<file path="config.mk">
export PLATFORM = ihp-sg13g2
export DESIGN_NAME = otter_button_intr_port
export DESIGN_NICKNAME = d
export VERILOG_FILES = /design/src/rtl/otter_button_intr_port.sv
export SDC_FILE = /design/constraint.sdc
export NUM_CORES = 1
export LEC_CHECK = 0
export ABC_AREA = 0
export BUFFER_PORTS_ARGS = -buffer_cell sg13g2_buf_2
export CAP_MARGIN = 20
export CORE_MARGIN = 22
export CORE_UTILIZATION = 33
export DETAILED_ROUTE_END_ITERATION = 8
export MAX_ROUTING_LAYER = Metal4
export PLACE_DENSITY = 0.5
export REMOVE_ABC_BUFFERS = 1
export SLEW_MARGIN = 20
export SYNTH_ARGS = -nofsm -noshare
export SYNTH_HDL_FRONTEND = slang
export SYNTH_SLANG_ARGS = --single-unit
</file>
<file path="constraint.sdc">
create_clock -name CLK -period 2.4 [get_ports CLK]
set_input_delay 0.12 -clock CLK [delete_from_list [all_inputs] [get_ports CLK]]
set_output_delay 0.12 -clock CLK [all_outputs]
set_load 0.005 [all_outputs]
</file>
<file path="src/rtl/otter_button_intr_port.sv">
// otter_button_intr_port: button input responder for the OTTER I/O bus.
// Synchronizes and debounces raw buttons, exposes the debounced levels,
// latches presses into sticky W1C event flags and raises a level interrupt
// from the masked pending events.
//
// Bus semantics: there is no valid/ready handshake. A store is a single
// cycle with IOBUS_WR high and takes effect on that clock edge. Reads are
// purely combinational on IOBUS_ADDR, with no wait states and no side
// effects. IOBUS_SEL flags an address hit so the wrapper can OR
// IOBUS_RD_DATA into its input mux.
module otter_button_intr_port #(
  parameter int          NBTN            = 5,
  parameter int          DEBOUNCE_CYCLES = 250000,
  parameter logic [31:0] BASE_ADDR       = 32'h11008010
) (
  input  logic            CLK,
  input  logic            RST,
  input  logic [NBTN-1:0] BTN_RAW,
  input  logic [31:0]     IOBUS_ADDR,
  input  logic [31:0]     IOBUS_OUT,
  input  logic            IOBUS_WR,
  output logic [31:0]     IOBUS_RD_DATA,
  output logic            IOBUS_SEL,
  output logic            INTR
);

  localparam int          CW         = $clog2(DEBOUNCE_CYCLES + 1);
  localparam logic [CW-1:0] CNT_LAST = CW'(DEBOUNCE_CYCLES - 1);
  localparam logic [31:0] ADDR_STATE = BASE_ADDR;
  localparam logic [31:0] ADDR_EVENT = BASE_ADDR + 32'd4;
  localparam logic [31:0] ADDR_MASK  = BASE_ADDR + 32'd8;

  logic [NBTN-1:0] sync1_q;
  logic [NBTN-1:0] sync2_q;
  logic [NBTN-1:0] deb_q;
  logic [NBTN-1:0] deb_d;
  logic [CW-1:0]   cnt_q [NBTN];
  logic [CW-1:0]   cnt_d [NBTN];
  logic [NBTN-1:0] event_q;
  logic [NBTN-1:0] event_d;
  logic [NBTN-1:0] mask_q;
  logic [NBTN-1:0] mask_d;
  logic [NBTN-1:0] clr;
  logic [NBTN-1:0] rise;
  logic            intr_q;
  logic            wr_event;
  logic            wr_mask;
  logic            unused_wdata;

  // Write data bits above NBTN-1 are architecturally ignored.
  assign unused_wdata = ^IOBUS_OUT;

  assign wr_event = IOBUS_WR && (IOBUS_ADDR == ADDR_EVENT);
  assign wr_mask  = IOBUS_WR && (IOBUS_ADDR == ADDR_MASK);

  // Debounce next-state: any mismatch interruption restarts the count, and
  // the counter is cleared on acceptance so it never wraps.
  always_comb begin
    deb_d = deb_q;
    for (int i = 0; i < NBTN; i++) begin
      cnt_d[i] = '0;
      if (sync2_q[i] != deb_q[i]) begin
        if (cnt_q[i] == CNT_LAST) begin
          deb_d[i] = sync2_q[i];
        end else begin
          cnt_d[i] = cnt_q[i] + CW'(1);
        end
      end
    end
  end

  // Event next-state: a rise on the same edge as a W1C clear wins.
  always_comb begin
    clr     = wr_event ? IOBUS_OUT[NBTN-1:0] : '0;
    rise    = deb_d & ~deb_q;
    event_d = (event_q & ~clr) | rise;
    mask_d  = wr_mask ? IOBUS_OUT[NBTN-1:0] : mask_q;
  end

  // State registers; reset clears everything, including in-flight debounce.
  always_ff @(posedge CLK) begin
    if (RST) begin
      sync1_q <= '0;
      sync2_q <= '0;
      deb_q   <= '0;
      event_q <= '0;
      mask_q  <= '0;
      intr_q  <= 1'b0;
      for (int i = 0; i < NBTN; i++) begin
        cnt_q[i] <= '0;
      end
    end else begin
      sync1_q <= BTN_RAW;
      sync2_q <= sync1_q;
      deb_q   <= deb_d;
      event_q <= event_d;
      mask_q  <= mask_d;
      intr_q  <= |(event_q & mask_q);
      for (int i = 0; i < NBTN; i++) begin
        cnt_q[i] <= cnt_d[i];
      end
    end
  end

  assign INTR = intr_q;

  // Combinational read decode; unused upper bits read as zero.
  always_comb begin
    IOBUS_SEL     = 1'b0;
    IOBUS_RD_DATA = '0;
    if (IOBUS_ADDR == ADDR_STATE) begin
      IOBUS_SEL                = 1'b1;
      IOBUS_RD_DATA[NBTN-1:0]  = deb_q;
    end else if (IOBUS_ADDR == ADDR_EVENT) begin
      IOBUS_SEL                = 1'b1;
      IOBUS_RD_DATA[NBTN-1:0]  = event_q;
    end else if (IOBUS_ADDR == ADDR_MASK) begin
      IOBUS_SEL                = 1'b1;
      IOBUS_RD_DATA[NBTN-1:0]  = mask_q;
    end
  end

endmodule

</file>
Word level (Yosys, flattened, before mapping)
Memories as Yosys holds them, arrays and structs flattened.
Index checks and enable logic that the tools add are counted.
{ "totals": {"reg_bits": 26, "ram_bits": 90, "output_inout_bits": 34, "wordCells": 74, "memories": 1} }
{ "op_classes": {"n_addsub": 5, "n_eq_ne": 13, "muxes": 35, "bitwise_logic": 11, "n_reduce_logical": 3} }
{ "mem_list": {"columns": ["memory", "words", "word_bits", "read_ports", "rd_clocked_by_memory_dff", "wr", "line_no", "rtl"], "rows": [
  ["cnt_q", 5, 18, 5, 0, 5, "37", "logic [CW-1:0] cnt_q [NBTN];"]
]} }
{ "ops": {"columns": ["op", "count"], "rows": [
  ["two-way mux 18 bit", 15],
  ["equality test 32 x 29 -> 1 bit, second input constant", 3],
  ["adder 18 x 1 -> 18 bit, second input constant", 5],
  ["equality test 18 bit, second input constant", 5],
  ["two-way mux 5 bit", 4],
  ["two-way mux 1 bit", 16],
  ["AND 5 bit", 3],
  ["inverter 5 bit", 2],
  ["!= test 1 bit", 5],
  ["OR 1 bit", 5],
  ["OR 5 bit", 1],
  ["OR reduction 5 bit", 1],
  ["logical AND 1 bit", 2]
]} }

Logic depth before layout (Yosys ltp)
{ "logic_depth": {"word_depth": 6, "mapped_depth": 8} }

Worst setup path after synthesis
No wires, ideal clock.
{ "synth_timing": {"path_kind": "input to register", "startpoint": "input port IOBUS_ADDR[11]", "endpoint": "register mask_q[0]", "setup_time_ns": 0.126, "arrival_ns": 1.023, "slack_ns": 1.251, "stages": 6, "path_buffers": 1, "path_cell_list": "nor4_2 > nand4_1 > or4_2 > buf_8 > o21ai_1 > a21oi_1"} }
{ "synth_via": {"elab_chain_cells": 2} }
{ "synth_rtl": {"columns": ["item", "line_no", "rtl"], "rows": [
  ["start: declaration", "19", "input logic [31:0] IOBUS_ADDR,"],
  ["equality test 32 x 29 -> 1 bit", "54", "assign wr_mask = IOBUS_WR && (IOBUS_ADDR == ADDR_MASK);"],
  ["logical AND 1 bit", "54", null],
  ["end signal: assignment", "97", "mask_q <= mask_d;"],
  ["end: declaration", "41", "logic [NBTN-1:0] mask_q;"]
]} }
Every way passes these cells.
A chain may end at the register's enable or synchronous reset.

Worst setup path in the final report
{ "layout_timing": {"startpoint": "input port IOBUS_ADDR[11]", "endpoint": "output port IOBUS_RD_DATA[4]"} }
{ "layout_via": {"elab_chain_cells": 4, "word_cells_on_any_way": 6, "classes_between": "eq/ne (3); mux (3)"} }
{ "layout_rtl": {"columns": ["item", "line_no", "rtl"], "rows": [
  ["equality test 32 x 29 -> 1 bit", "117", "end else if (IOBUS_ADDR == ADDR_MASK) begin"],
  ["two-way mux 5 bit", "117", null],
  ["two-way mux 5 bit", "114", "end else if (IOBUS_ADDR == ADDR_EVENT) begin"],
  ["two-way mux 5 bit (*)", "111", "if (IOBUS_ADDR == ADDR_STATE) begin"],
  ["end: declaration", "22", "output logic [31:0] IOBUS_RD_DATA,"]
]} }
Every way passes the cells marked *; elsewhere a longest branch is shown, timed or not.

==> impl_metrics.tcl <==
set metrics [dict create \
    status "finished, violations left" \
    violations "fanout limit" \
    grt_pass1_vias 4677 \
    dr.first_iter.drc_count 167 \
    first_pass_iters 4 \
    clock_skew_ns 0.0144 \
    root_buffer "buf_8" \
    p_sw_share_pct 15.3 \
    initial_utilization_pct 33.7 \
    ir_drop_mv 5.89 \
    syn_avg_cell_area_sq_um 16.9 \
    die_y_microns 226 \
    crit_start "IOBUS_ADDR[11]" \
    setup_tns_ns 0 \
    post-route-period-util_pct 66.2 \
    yosysMostFrequentCell "dfrbpq_1" \
    p_seq_share_pct 47.9 \
    drc 0 \
    postCtsSetupBuffers 0 \
    antenna_cells 0 \
    combPwrFrac_pct 1.8 \
    drtAntennaViolNets 0 \
    ys.warnings.count 2 \
    yosysTopAreaCellShare_pct 52.3 \
    synth_area_leaders "dfrbpq_1 52%, xor2_1 7.3%, nor2_1 7.1%, xnor2_1 4.4%, nand4_1 3.9%" \
    vias_per_cell 5.21 \
    p_per_area_mw_per_mm2 401 \
    place_congestion 0.710 \
    grt_pass1_wl_mm 29.6 \
    ys_types 34 \
    gr-total-overflow 0 \
    synth_seq_cells 116 \
    fin_crit_ns 1.59 \
    tapCellCount 0 \
    clkSinkCount 116 \
    hold_violations 0 \
    synth-seq-area-share_pct 52.3 \
    synth_area_sq_mm 0.0109 \
    cts_buffers 49 \
    cp.required_ns 2.28 \
    placed_cell_area_sq_mm 0.0119 \
    portBuffers 51 \
    core_area_sq_mm 0.0322 \
    worst_setup_path_end_kind "primary output" \
    grt_start_max_net_pins 17 \
    rsz0062_at_grt "no" \
    clock.fmax_mhz 629 \
    p_int_uw 4660 \
    antenna_found_initial 0 \
    netlist_top_cells_count "116 x dfrbpq_1, 106 x nor2_1, 55 x xor2_1" \
    worst-path-max-fanout 6 \
    drv_fanout 1 \
    die-width_microns 226 \
    p_sw_uw 839 \
    vias 4470 \
    leakagePower_uw 1.22 \
    drv_cap 0 \
    dp_hpwl_mm 14.2 \
    drive_gt1_share_pct 12.8 \
    synthFlopType "dfrbpq_1" \
    design_area_sq_mm 0.0137 \
    htree_levels 5 \
    crit_type "in2out" \
    die_area_sq_mm 0.0509 \
    routed_wl_mm 18.6 \
    hold_ws_ns 0.0620 \
    crit_arrival_ns 1.47 \
    slew_headroom_pct 86.4 \
    io_pins 106 \
    rows 47 \
    routedWlPerCell_microns 21.7 \
    critPathLaunchType "primary input" \
    nets 920 \
    grt_use_total_pct 6.92 \
    power_frac_clock_pct 50.2 \
    hold_path.class "in2reg" \
    cts_buffer_depth 3 \
    synthToLayoutAreaGrowth_pct 26.0 \
    cts_tree "done" \
    synthCells 645 \
    finalSetupViolCount 0 \
    insertion_delay_ns 0.37 \
    synth_top_area_cell "dfrbpq_1" \
    worst_pin_slew_ns 0.341 \
    r2r_start "cnt_q[0][54]$_SDFF_PP0_" \
    slew_viol_final 0 \
    hold_start "IOBUS_ADDR[2]" \
    clkTransAtPathRegs_ns 0.02 \
]
## power by group through the flow
stage	clock network (uW)	logic, uW	registers [uW]
floorplan	0	41.7	2650
global placement	0	83.2	2650
detailed placement	0	83.3	2660
CTS	2800	97.6	2630
global route	2920	116	2630
finish	2760	102	2640
## critical path: stages
cell     delay (ns)
buf_2          0.06
nor4_2         0.13
nand4_1        0.32
or4_2          0.37
buf_1          0.16
o21ai_1        0.18
buf_2          0.12
## per-layer routing
layer,vias to the layer above,GRT usage [%],wire length [microns]
Metal5,-,-,0
Metal4,0,0.0346,411
Metal2,1911,12.2,9980
Metal3,59,8.13,8250
Metal1,2500,-,-
## flip-flops by register name, summed over array words and instances (netlist names)
signal	flops
deb_q	5
sync1_q	5
sync2_q	5
cnt_q	90
INTR	1
mask_q	5
event_q	5
## layout by cell type, fill, tap and decap left out, drive strengths merged, types with 2 or more instances in the layout
cell type / instances
a21oi: 19
and2: 11
and3: 2
and4: 9
buf: 113
dfrbpq: 116
dlygate4sd3: 14
inv: 29
mux2: 2
nand2: 47
nand2b: 8
nand3: 34
nand3b: 2
nand4: 39
nor2: 107
nor2b: 19
nor3: 6
nor4: 22
o21ai: 17
or2: 3
or4: 6
tiehi: 116
tielo: 27
xnor2: 33
xor2: 55
## final cells by class
cell class,instances,area (sq um)
clock buffer,49,1500
clock inverter,12,65.3
fill,2000,18500
inverter,17,92.5
multi-input combinational,443,4530
sequential,116,5680
tie,143,1040
timing repair buffer,78,786
## kinds of logic (layout without fill, tap and decap cells)
| family | after synthesis | after routing | synth area share, % |
|---|---|---|---|
| and+or+nand+nor | 315 | 315 | 26.4 |
| DFF | 116 | 116 | 52.3 |
| xor gates and xnor gates | 88 | 88 | 11.7 |
| buffers and inverters | 84 | 156 | 5.94 |
| AOI/OAI and AO/OA | 38 | 38 | 3.24 |
| other | 2 | 143 | 0.133 |
| muxes | 2 | 2 | 0.334 |
## path summary, 6_finish.rpt
kind | to | slack, ns | depth (start not counted)
worst max-delay path | IOBUS_RD_DATA[4] | 0.81 | 7
worst min-delay path | mask_q[1]$_SDFFE_PP0P_ | 0.06 | 4
worst max register to register | cnt_q[0][60]$_SDFF_PP0_ | 0.93 | 7
worst min register to register | sync2_q[0]$_SDFF_PP0_ | 0.25 | 1
## metrics by stage
step,instances,setup WS [ns],power (uW),utilization (%)
floorplan,719,1.23,2700,-
global placement,783,0.772,2740,36.9
detailed placement,783,0.751,2740,36.9
CTS,858,0.747,5540,42.5
global route,858,0.635,5670,42.5
finish,858,0.811,5500,42.5
## repair_timing
item                                   in CTS  in global routing
gates resized for setup                     0                  0
endpoints found under the hold margin      12                  0
hold buffers                               14                  0
(Power assumes the default switching activity.)
